$ cat src/rtl/lc3b_types.sv
`default_nettype none
// ============================================================================
// Module      : lc3b_types
// Description : Shared LC-3b pipeline types: redirect FSM state and the
//               grouped per-stage load/flush control bundle.
// Revision    : 1.0 - initial release
// ============================================================================
package lc3b_types;

    typedef enum logic [0:0] {
        RUN           = 1'b0,
        REDIRECT_WAIT = 1'b1
    } lc3b_pipe_state;

    typedef struct packed {
        logic load_pc;
        logic load_if_id;
        logic load_id_ex;
        logic load_ex_mem;
        logic load_mem_wb;
        logic flush_if_id;
        logic flush_id_ex;
        logic flush_ex_mem;
    } lc3b_pipe_ctrl;

    localparam lc3b_pipe_ctrl c_ctrl_freeze = '0;
    localparam lc3b_pipe_ctrl c_ctrl_run    = '{load_pc: 1'b1, load_if_id: 1'b1,
                                                load_id_ex: 1'b1, load_ex_mem: 1'b1,
                                                load_mem_wb: 1'b1, flush_if_id: 1'b0,
                                                flush_id_ex: 1'b0, flush_ex_mem: 1'b0};

endpackage
`default_nettype wire

$ cat src/rtl/sat_counter.sv
`default_nettype none
// ============================================================================
// Module      : sat_counter
// Description : Up-counter that sticks at all-ones; clear beats increment.
// Revision    : 1.0 - initial release
// ============================================================================
module sat_counter #(
    parameter int W = 16
) (
    input  logic         clk,
    input  logic         rst_n,
    input  logic         clr,
    input  logic         inc,
    output logic [W-1:0] count
);

    always_ff @(posedge clk or negedge rst_n) begin
        if (!rst_n) begin
            count <= '0;
        end else if (clr) begin
            count <= '0;
        end else if (inc && (count != '1)) begin
            count <= count + 1'b1;
        end
    end

endmodule
`default_nettype wire

$ cat src/rtl/pipeline_control.sv
`default_nettype none
// ============================================================================
// Module      : pipeline_control
// Description : LC-3b stall/flush controller with I-cache-safe branch redirect
//               FSM and saturating stall/flush performance counters.
// Revision    : 1.0 - initial release
// ============================================================================
module pipeline_control
    import lc3b_types::*;
#(
    parameter int CNT_W = 16
) (
    input  logic             clk,
    input  logic             rst_n,
    input  logic             stall_load,
    input  logic             icache_read,
    input  logic             icache_resp,
    input  logic             dcache_req,
    input  logic             dcache_resp,
    input  logic             branch_taken,
    input  logic             clr_counters,
    output logic             load_pc,
    output logic             load_if_id,
    output logic             load_id_ex,
    output logic             load_ex_mem,
    output logic             load_mem_wb,
    output logic             flush_if_id,
    output logic             flush_id_ex,
    output logic             flush_ex_mem,
    output logic             latch_target,
    output logic             pc_sel_redirect,
    output logic [CNT_W-1:0] stall_count,
    output logic [CNT_W-1:0] flush_count
);

    lc3b_pipe_state r_state;
    lc3b_pipe_state w_state_next;
    lc3b_pipe_ctrl  w_ctrl;
    logic           w_latch_target;
    logic           w_pc_sel_redirect;
    logic           w_branch_accept;
    logic           w_imem_busy;
    logic           w_dmem_busy;

    assign w_imem_busy = icache_read & ~icache_resp;
    assign w_dmem_busy = dcache_req & ~dcache_resp;

    always_comb begin
        w_ctrl            = c_ctrl_freeze;
        w_state_next      = r_state;
        w_latch_target    = 1'b0;
        w_pc_sel_redirect = 1'b0;
        w_branch_accept   = 1'b0;

        case (r_state)
            RUN: begin
                if (w_dmem_busy) begin
                    w_ctrl = c_ctrl_freeze;
                end else if (branch_taken && !w_imem_busy) begin
                    w_ctrl              = c_ctrl_run;
                    w_ctrl.flush_if_id  = 1'b1;
                    w_ctrl.flush_id_ex  = 1'b1;
                    w_ctrl.flush_ex_mem = 1'b1;
                    w_branch_accept     = 1'b1;
                end else if (branch_taken) begin
                    // Fetch in flight: park the target and hold PC until it lands.
                    w_ctrl              = c_ctrl_run;
                    w_ctrl.load_pc      = 1'b0;
                    w_ctrl.load_if_id   = 1'b0;
                    w_ctrl.flush_id_ex  = 1'b1;
                    w_ctrl.flush_ex_mem = 1'b1;
                    w_latch_target      = 1'b1;
                    w_branch_accept     = 1'b1;
                    w_state_next        = REDIRECT_WAIT;
                end else if (stall_load) begin
                    w_ctrl              = c_ctrl_run;
                    w_ctrl.load_pc      = 1'b0;
                    w_ctrl.load_if_id   = 1'b0;
                    w_ctrl.load_id_ex   = 1'b0;
                    w_ctrl.flush_ex_mem = 1'b1;
                end else if (w_imem_busy) begin
                    w_ctrl             = c_ctrl_run;
                    w_ctrl.load_pc     = 1'b0;
                    w_ctrl.load_if_id  = 1'b0;
                    w_ctrl.flush_id_ex = 1'b1;
                end else begin
                    w_ctrl = c_ctrl_run;
                end
            end

            REDIRECT_WAIT: begin
                w_ctrl             = c_ctrl_run;
                w_ctrl.flush_id_ex = 1'b1;
                if (icache_resp) begin
                    // The returning fetch is wrong-path; drop it into IF/ID as a bubble.
                    w_ctrl.flush_if_id = 1'b1;
                    w_pc_sel_redirect  = 1'b1;
                    w_state_next       = RUN;
                end else begin
                    w_ctrl.load_pc    = 1'b0;
                    w_ctrl.load_if_id = 1'b0;
                end
            end

            default: begin
                w_state_next = RUN;
            end
        endcase
    end

    always_ff @(posedge clk or negedge rst_n) begin
        if (!rst_n) begin
            r_state <= RUN;
        end else begin
            r_state <= w_state_next;
        end
    end

    assign load_pc         = w_ctrl.load_pc;
    assign load_if_id      = w_ctrl.load_if_id;
    assign load_id_ex      = w_ctrl.load_id_ex;
    assign load_ex_mem     = w_ctrl.load_ex_mem;
    assign load_mem_wb     = w_ctrl.load_mem_wb;
    assign flush_if_id     = w_ctrl.flush_if_id;
    assign flush_id_ex     = w_ctrl.flush_id_ex;
    assign flush_ex_mem    = w_ctrl.flush_ex_mem;
    assign latch_target    = w_latch_target;
    assign pc_sel_redirect = w_pc_sel_redirect;

    sat_counter #(
        .W (CNT_W)
    ) u_stall_cnt (
        .clk   (clk),
        .rst_n (rst_n),
        .clr   (clr_counters),
        .inc   (~w_ctrl.load_pc),
        .count (stall_count)
    );

    sat_counter #(
        .W (CNT_W)
    ) u_flush_cnt (
        .clk   (clk),
        .rst_n (rst_n),
        .clr   (clr_counters),
        .inc   (w_branch_accept),
        .count (flush_count)
    );

endmodule
`default_nettype wire

$ cat config.mk
export PLATFORM = asap7
export DESIGN_NAME = pipeline_control
export DESIGN_NICKNAME = d
export VERILOG_FILES = /design/src/rtl/lc3b_types.sv /design/src/rtl/sat_counter.sv /design/src/rtl/pipeline_control.sv
export SDC_FILE = /design/constraint.sdc
export NUM_CORES = 1
export LEC_CHECK = 0
export BUFFER_PORTS_ARGS = -buffer_cell BUFx4_ASAP7_75t_R
export CORE_ASPECT_RATIO = 1.25
export CORE_MARGIN = 1
export CORE_UTILIZATION = 30
export CORNER = WC
export CTS_BUF_LIST = BUFx8_ASAP7_75t_R
export DETAILED_ROUTE_END_ITERATION = 8
export GPL_TIMING_DRIVEN = 0
export PLACE_DENSITY_LB_ADDON = 0.25
export SLEW_MARGIN = 20
export SYNTH_ARGS = -nofsm -noshare
export SYNTH_HDL_FRONTEND = slang
export SYNTH_HIERARCHICAL = 1
export SYNTH_MINIMUM_KEEP_SIZE = 0
export SYNTH_SLANG_ARGS = --single-unit
$ cat constraint.sdc
# times in ps, capacitances in fF
create_clock -name clk -period 650 [get_ports clk]
set_input_delay 130 -clock clk [delete_from_list [all_inputs] [get_ports clk]]
set_output_delay 130 -clock clk [all_outputs]
set_load 1 [all_outputs]
==> impl_metrics.csv, run 1 <==
group,metric,value,unit
outcome,status,"finished, final reports clean",
power_and_ir_drop,switchingPower,0.0000244,W
sta,rsz0062_at_grt,"no",
worst_setup_path,path_max_fanout,8,
clocking,cts_resized,0,
grt,grt_max_degree,34,
placement,portBuffers,50,
power_and_ir_drop,powerDensity,2200,nW/um^2
power_and_ir_drop,combPwrFrac,18.3,%
drt,dr.pass1.iters,2,
power_and_ir_drop,p_total,0.0000840,W
worst_setup_path,cp-end-kind,"output pin",
grt,overflow,0,
logic_synthesis,syn_area,28.3,sq um
drt,wl_per_cell,1.48,um
logic_synthesis,synth_top_area_cell,"DFFASRHQNx1",
sta,setup_viol,0,
sta,fin_skew,2.51,ps
logic_synthesis,synth_area_per_cell,0.131,sq um
worst_setup_path,cp.required,520,ps
floorplan,die_w,10.7,um
flow_run,drv_cap,0,
floorplan,die_y,12.9,um
placement,placedCellCount,374,
clocking,cts_tree,"built",
drt,drc,0,
logic_synthesis,synth_area_leaders,"DFFASRHQNx1, INVx1, AND3x1",
drt,drt_iter0_drc,68,
clocking,root_buffer,"BUFx8",
logic_synthesis,yosysSeqAreaShare,44.1,%
worst_setup_path,cp-start-kind,"flop",
placement,place_hpwl,435,um
logic_synthesis,yosysTopAreaCellShare,44.1,%
finish,multiInputGateArea,12.9,sq um
floorplan,rows,39,
drt,vias_per_cell,5.62,
drt,wl,562,um
floorplan,ios,51,
clocking,cts_made_buffers,5,
clocking,htree_levels,2,
logic_synthesis,ys_types,26,
clocking,clock_sinks,33,
power_and_ir_drop,power_frac_clock,48.5,%
finish,nFillCells,501,
placement,gp_congestion,0.540,
grt,grt.total_usage,5.10,%
sta,slew_violations,0,
logic_synthesis,yosysWarnings,34,
sta,fin_setup_tns,0,ps
power_and_ir_drop,p_int,0.0000592,W
sta,worst_slew_pin_slew,123,ps
drt,dr_total_vias,2140,
grt,grt_pass1_wl,909,um
finish,final_nets,312,
power_and_ir_drop,vdd_ir_drop_max,1.06,mV
floorplan,start_util,31.2,%
clocking,path_clk_slew,21,ps
sta,final-hold-violation-count,0,
finish,final_cell_mix,"BUFx4, INVx1, DFFASRHQNx1, TIEHIx1",
worst_setup_path,crit_type,"flop to output pin",
power_and_ir_drop,p_sw_share,29.0,%
sta,fmax,2050,MHz
sta,fin_crit,487,ps
finish,instances_no_fill,381,
finish,antenna_cells,0,
grt,grt_pass1_vias,2078,
sta,min_period_over_period,74.9,%
clocking,cts_setup_buffers,0,
sta,slew_headroom,61.6,%
clocking,clk_latency,66,ps
power_and_ir_drop,p_leak,482,nW
finish,area_growth,34.5,%
finish,final_common_cell,"BUFx4",
clocking,cts_buffer_depth,2,
hold_path,hold_class,"input port to async pin",
floorplan,fp.coreArea,91.0,sq um
clocking,cts_hold_buffers,0,
floorplan,fp.dieArea,138,sq um
worst_setup_path,crit_arrival,357,ps
finish,drive_gt1_share,32.0,%
logic_synthesis,synth-seq-cells,33,
drt,ant_nets,0,
power_and_ir_drop,p_seq_share,33.2,%
finish,seqCellArea,12.5,sq um
finish,final_core_util,41.9,%
logic_synthesis,syn_inst,216,
[critical path, stage by stage, from the launching register on]
cell         delay [ps]
DFFASRHQNx1          92
BUFx6f               39
OA211x2              56
BUFx6f               29
AO21x2               35
BUFx4                39
[stage by stage]
step / area, sq um / hold WS (ps) / setup WS, ps
3_5_place_dp: 37.0 / 90.5 / 99.8
4_1_cts: 38.1 / 87.6 / 161
2_1_floorplan: 29.7 / 84.6 / 163
3_3_place_gp: 37.0 / 90.2 / 102
6_report: 38.1 / 85.4 / 163
5_1_grt: 38.1 / 88.3 / 145
[layer usage]
layer  wire length (um)  vias to the layer above  global-route usage (%)  share of wire (%)
M6                    0                        0                       0                  0
M4                   34                       37                    2.01                6.0
M3                  298                       87                    11.0                 53
M7                    0                        -                       0                  0
M2                  204                     1170                    9.71                 36
M5                   25                        0                    2.06                4.4
M1                    -                      846                       -                  -
[sequential cells by signal, summed over array words and instances (netlist names)]
register / count
r_state: 1
u_flush_cnt/count: 16
u_stall_cnt/count: 16
[area by class of cell]
| type | instances | share of cell area (%) |
|---|---|---|
| multi-input combinational | 129 | 33.8 |
| sequential | 33 | 32.8 |
| timing repair buffer | 50 | 13.4 |
| tap | 78 | 5.97 |
| inverter | 41 | 4.70 |
| tie | 33 | 3.79 |
| clock buffer | 6 | 2.75 |
| buffer | 10 | 2.68 |
| clock inverter | 1 | 0.115 |
[kinds of logic (layout without fill, tap and decap cells)]
kind of cell | Yosys count | after routing | share of synthesized area [%]
xor gates and xnor gates | 4 | 4 | 2.37
AOI/OAI and AO/OA | 39 | 39 | 15.1
buffers and inverters | 51 | 108 | 9.93
and+or+nand+nor | 86 | 86 | 28.0
other | 3 | 33 | 0.463
DFF | 33 | 33 | 44.1
[final timing paths]
check,slack [ps],endpoint,depth (start not counted),startpoint
min in group clk,91,u_flush_cnt/count[15],1,u_flush_cnt/count[15]
max,163,flush_if_id,5,r_state
min reg2reg,91,u_flush_cnt/count[15],1,u_flush_cnt/count[15]
min,85,u_stall_cnt/count[15],1,rst_n
max reg2reg,163,u_stall_cnt/count[3],10,r_state
max in group asynchronous,532,u_stall_cnt/count[0],1,rst_n
[synth_stat cells, drive strengths merged]
master and instances:
BUF 10, AOI21 5, OA211 4, TIEHI 3, NOR2 6, AO22 1
OR2 4, OR4 16, INV 41, AOI211 2, OAI21 8, AND2 8
XNOR2 4, AND3 19, DFFASRHQN 33, OA21 6, AO21 12, OR3 17
AOI22 1, NAND2 16
[power groups by stage]
stage	Combinational (W)	Sequential (W)	Clock, W
after floorplan	0.00000920	0.0000284	0
after global placement	0.0000155	0.0000285	0
after detailed placement	0.0000155	0.0000285	0
after CTS	0.0000155	0.0000279	0.0000417
after global routing	0.0000163	0.0000279	0.0000427
final	0.0000154	0.0000279	0.0000408
(Power assumes the default switching activity.)
==> run 2, diff against run 1 <==
clock period = 410 ps   (was 650 ps; I/O delays follow)
==> impl_metrics.csv, run 2 (synthesis results as in run 1) <==
group,metric,value,unit
sta,worst_slew_pin_slew,121,ps
finish,area_growth,38.7,%
clocking,cts_tree,"built",
finish,drive_gt1_share,36.6,%
worst_setup_path,crit_arrival,475,ps
finish,top_regs,"u_flush_cnt/count x16, u_stall_cnt/count x16, r_state x1",
sta,setup_viol,23,
clocking,htree_levels,2,
clocking,cts_made_buffers,5,
floorplan,start_util,31.2,%
sta,fin_setup_tns,-276,ps
floorplan,die_y,12.9,um
drt,dr_total_vias,2206,
finish,antenna_cells,0,
drt,wl_m4,45,um
clocking,path_clk_slew,20,ps
drt,dr.pass1.iters,3,
worst_setup_path,path_common_cell,"OR3x1",
floorplan,die_w,10.7,um
worst_setup_path,path_max_fanout,7,
sta,fin_crit,442,ps
grt,grt_pass1_wl,938,um
clocking,root_buffer,"BUFx8",
sta,fin_skew,3.27,ps
sta,fmax,2260,MHz
worst_setup_path,crit_type,"flop to flop",
power_and_ir_drop,powerDensity,3270,nW/um^2
floorplan,fp.dieArea,138,sq um
clocking,clk_latency,67,ps
floorplan,ios,51,
drt,drc,0,
worst_setup_path,crit_slowest_cell,"DFFASRHQNx1",
drt,wl_per_cell,1.47,um
sta,slew_headroom,62.2,%
clocking,cts_buffer_depth,2,
power_and_ir_drop,vdd_ir_drop_max,1.10,mV
drt,ant_nets,0,
clocking,clock_sinks,33,
worst_setup_path,crit_buf_inv,1,
power_and_ir_drop,p_leak,504,nW
worst_setup_path,cp.required,444,ps
finish,final_core_util,43.2,%
grt,grt_pass1_vias,2116,
hold_path,hold_class,"input port to async pin",
drt,wl,585,um
grt,grt.total_usage,5.28,%
placement,portBuffers,50,
finish,final_nets,328,
worst_setup_path,slowest_delay,92,ps
flow_run,drv_cap,0,
floorplan,rows,39,
sta,slew_violations,0,
finish,nFillCells,521,
sta,rsz0062_at_grt,"yes",
drt,vias_per_cell,5.54,
worst_setup_path,path_cells,"BUFx6f -> OR4x1 -> OR3x1 -> OR3x1 -> OR2x2 -> AOI211x1",
sta,min_period_over_period,108,%
worst_setup_path,crit_family,"simple AND/OR/NAND/NOR gates",
outcome,violations,"setup timing",
worst_setup_path,cp-end-kind,"flop",
placement,placedCellCount,374,
sta,final-hold-violation-count,0,
placement,place_hpwl,440,um
outcome,status,"finished with violations",
finish,final_common_cell,"BUFx4",
floorplan,fp.coreArea,91.0,sq um
drt,wl_m3,300,um
finish,instances_no_fill,398,
drt,drt_iter0_drc,29,
drt,m2_length,211,um
placement,gp_congestion,0.521,
grt,grt_max_degree,34,
grt,overflow,0,
sta,setup_slack,-31.7,ps
finish,final_cell_mix,"BUFx4, INVx1, DFFASRHQNx1, TIEHIx1, BUFx2",
worst_setup_path,cp-start-kind,"flop",
run 2: changes by cell type in the layout (fill, tap and decap cells not counted), moves of 3 or more:
cell | before | now
BUFx2 | 6 | 21
BUFx4f | 0 | 3
BUFx3 | 0 | 3
BUFx4 | 50 | 46
run 2: path summary, 6_finish.rpt:
path | to | depth (start not counted) | slack, ps | start
worst max-delay path | u_stall_cnt/count[10] | 6 | -32 | u_stall_cnt/count[0]
worst min-delay path | u_stall_cnt/count[9] | 1 | 39 | rst_n
worst max register to register | u_stall_cnt/count[10] | 6 | -32 | u_stall_cnt/count[0]
worst min register to register | u_stall_cnt/count[15] | 1 | 93 | u_stall_cnt/count[15]
max in group asynchronous | u_flush_cnt/count[9] | 1 | 340 | rst_n
min in group clk | u_stall_cnt/count[15] | 2 | 49 | clr_counters
run 2: area by class of cell:
class / count / area (sq um) / share of cell area, %
multi-input combinational: 129 / 12.9 / 32.9
timing repair buffer: 71 / 6.75 / 17.2
tap: 78 / 2.27 / 5.78
sequential: 33 / 12.5 / 31.8
buffer: 5 / 0.525 / 1.33
tie: 33 / 1.44 / 3.67
inverter: 41 / 1.90 / 4.82
clock buffer: 5 / 0.875 / 2.22
clock inverter: 3 / 0.131 / 0.334
run 2: where the power goes:
group	leakage [nW]	switching, W	total (W)	internal (W)
Combinational	427	0.0000130	0.0000257	0.0000123
Clock	17.6	0.0000255	0.0000589	0.0000334
Sequential	60.3	0.000000855	0.0000441	0.0000432
run 2: per-stage QoR:
step / setup WS (ps) / hold WS [ps] / instance area (sq um) / total power (W)
6_report: -31.7 / 39.4 / 39.3 / 0.000129
5_1_grt: -46.4 / 42.0 / 39.3 / 0.000134
4_1_cts: -33.6 / 39.2 / 38.4 / 0.000130
3_5_place_dp: -80.8 / 93.2 / 37.1 / 0.0000700
3_3_place_gp: -80.3 / 90.2 / 37.1 / 0.0000699
2_1_floorplan: -28.1 / 53.8 / 29.8 / 0.0000599
run 2: per-layer routing:
| layer | track usage, % | vias up | share of wire, % |
|---|---|---|---|
| M7 | 0 | - | 0 |
| M1 | - | 877 | - |
| M5 | 1.88 | 0 | 4.6 |
| M2 | 10.2 | 1208 | 36 |
| M6 | 0 | 0 | 0 |
| M3 | 11.3 | 83 | 51 |
| M4 | 2.34 | 38 | 7.7 |
run 2: repair_timing:
action / 4_1_cts / 5_1_grt
setup buffers: 8 / 13
gates resized for setup: 5 / 4
setup endpoints to repair: 24 / 27
cloned: 0 / 0
hold buffers: 0 / 0
pin swaps: 18 / 13
==> run 3, diff against run 2 <==
clock period = 370 ps   (was 410 ps; I/O delays follow)
==> impl_metrics.csv, run 3 (synthesis results as in run 1) <==
group,metric,value,unit
clocking,cts_buffer_depth,2,
drt,drc,0,
hold_path,hold_class,"input port to async pin",
finish,final_nets,333,
floorplan,fp.coreArea,91.0,sq um
worst_setup_path,rr_startpoint,"u_stall_cnt/count[0]",
worst_setup_path,startpoint,"u_stall_cnt/count[0]",
power_and_ir_drop,p_leak,523,nW
flow_run,drv_cap,0,
sta,final-hold-violation-count,0,
floorplan,rows,39,
drt,dr_total_vias,2277,
placement,portBuffers,50,
drt,ant_nets,0,
finish,instances_no_fill,403,
floorplan,fp.dieArea,138,sq um
clocking,root_buffer,"BUFx8",
worst_setup_path,reg2reg_to,"u_stall_cnt/count[10]",
clocking,path_clk_slew,21,ps
power_and_ir_drop,vdd_ir_drop_max,1.27,mV
clocking,clk_latency,66,ps
clocking,cts_made_buffers,5,
clocking,clock_sinks,33,
drt,wl_per_cell,1.49,um
power_and_ir_drop,p_total,0.000145,W
drt,wl_m4,46,um
worst_setup_path,cp-end-kind,"flop",
grt,grt_max_degree,34,
drt,wl_m3,317,um
grt,grt.total_usage,5.48,%
sta,fin_skew,2.55,ps
drt,dr.pass1.iters,2,
drt,vias_per_cell,5.65,
drt,wl,600,um
drt,drt_iter0_drc,53,
placement,placedCellCount,374,
power_and_ir_drop,powerDensity,3620,nW/um^2
placement,place_hpwl,441,um
finish,final_common_cell,"BUFx4",
grt,grt_pass1_wl,976,um
sta,min_period_over_period,118,%
sta,fmax,2300,MHz
placement,dp_slack,-112,ps
worst_setup_path,crit_arrival,469,ps
sta,fin_crit,435,ps
placement,gp_congestion,0.533,
floorplan,die_w,10.7,um
sta,slew_violations,0,
worst_setup_path,cp-start-kind,"flop",
worst_setup_path,crit_type,"flop to flop",
clocking,cts_tree,"built",
outcome,violations,"setup timing",
floorplan,die_y,12.9,um
floorplan,start_util,31.2,%
finish,area_growth,41.5,%
floorplan,ios,51,
finish,antenna_cells,0,
clocking,htree_levels,2,
sta,setup_viol,40,
clocking,cts_hold_buffers,0,
worst_setup_path,r2r_setup_slack,-65,ps
finish,final_cell_mix,"BUFx4, INVx1, DFFASRHQNx1, TIEHIx1",
worst_setup_path,crit_path_end,"u_stall_cnt/count[10]",
sta,rsz0062_at_grt,"yes",
finish,top_regs,"u_flush_cnt/count x16, u_stall_cnt/count x16, r_state x1",
grt,overflow,0,
worst_setup_path,cp.required,404,ps
sta,setup_slack,-65.2,ps
worst_setup_path,path_max_fanout,7,
finish,drive_gt1_share,38.8,%
sta,slew_headroom,62.3,%
grt,grt_pass1_vias,2206,
worst_setup_path,r2r_cells,6,
sta,worst_slew_pin_slew,121,ps
outcome,status,"finished with violations",
drt,m2_length,214,um
==> run 3: cell types whose count changed in the layout (fill, tap and decap cells not counted) <==
cell	previous run	this run
BUFx2	21	17
BUFx3	3	9
NOR2x2	2	3
AO21x2	3	6
NOR2x1	4	3
AO21x1	9	6
BUFx6f	3	6
==> run 3: how the worst min path moves through the flow <==
stage | cells after the start | to
final | 1 | u_stall_cnt/count[9]
after global routing | 1 | u_stall_cnt/count[9]
after floorplan | 0 | r_state
after CTS | 1 | u_stall_cnt/count[10]
after global placement | 1 | u_flush_cnt/count[15]
after detailed placement | 1 | u_flush_cnt/count[15]
==> run 3: layout make-up <==
| type | count | area, sq um |
|---|---|---|
| fillers | 503 | 50.9 |
| multi-input cells | 129 | 13.0 |
| flip-flops and latches | 33 | 12.5 |
| repair buffers | 75 | 7.33 |
| well taps | 78 | 2.27 |
| inverters | 41 | 1.90 |
| tie cells | 33 | 1.44 |
| clock buffers | 5 | 0.875 |
| plain buffers | 6 | 0.612 |
| clock inverters | 3 | 0.131 |
==> run 3: what timing repair did <==
item | 4_1_cts | 5_1_grt
resized for setup | 13 | 13
endpoints found under the setup margin | 37 | 43
setup buffers | 15 | 10
pin swaps | 22 | 25
==> run 3: metal layers <==
metal  GRT usage, %  share of wire (%)  vias to the layer above
M7                0                  0                        -
M6                0                  0                        0
M5             1.64                3.7                        0
M4             2.22                7.7                       36
M3             11.9                 53                      111
M2             10.9                 36                     1242
M1                -                  -                      888
==> run 3: report_power, final <==
part	total [W]	leakage, nW	switching (W)	internal (W)
sequential	0.0000488	60.3	0.000000899	0.0000478
clock	0.0000655	17.6	0.0000285	0.0000371
combinational	0.0000307	445	0.0000149	0.0000154
==> run 3: critical path, cell delays in order, from the launching register on <==
cell and delay (ps):
DFFASRHQNx1 92, BUFx6f 39, OR4x1 72, OR3x1 71
OR3x1 62, OR2x2 44, AOI211x1 22
==> run 3: through the flow <==
step	TNS, ps	cell area, sq um	util [%]	hold slack [ps]
6_report	-1466	40.1	44.1	29.2
5_1_grt	-1897	40.1	44.1	31.7
4_1_cts	-1517	39.3	43.2	31.6
3_5_place_dp	-2140	37.1	40.8	91.5
3_3_place_gp	-2078	37.1	40.8	91.2
2_1_floorplan	-1022	29.8	-	45.8
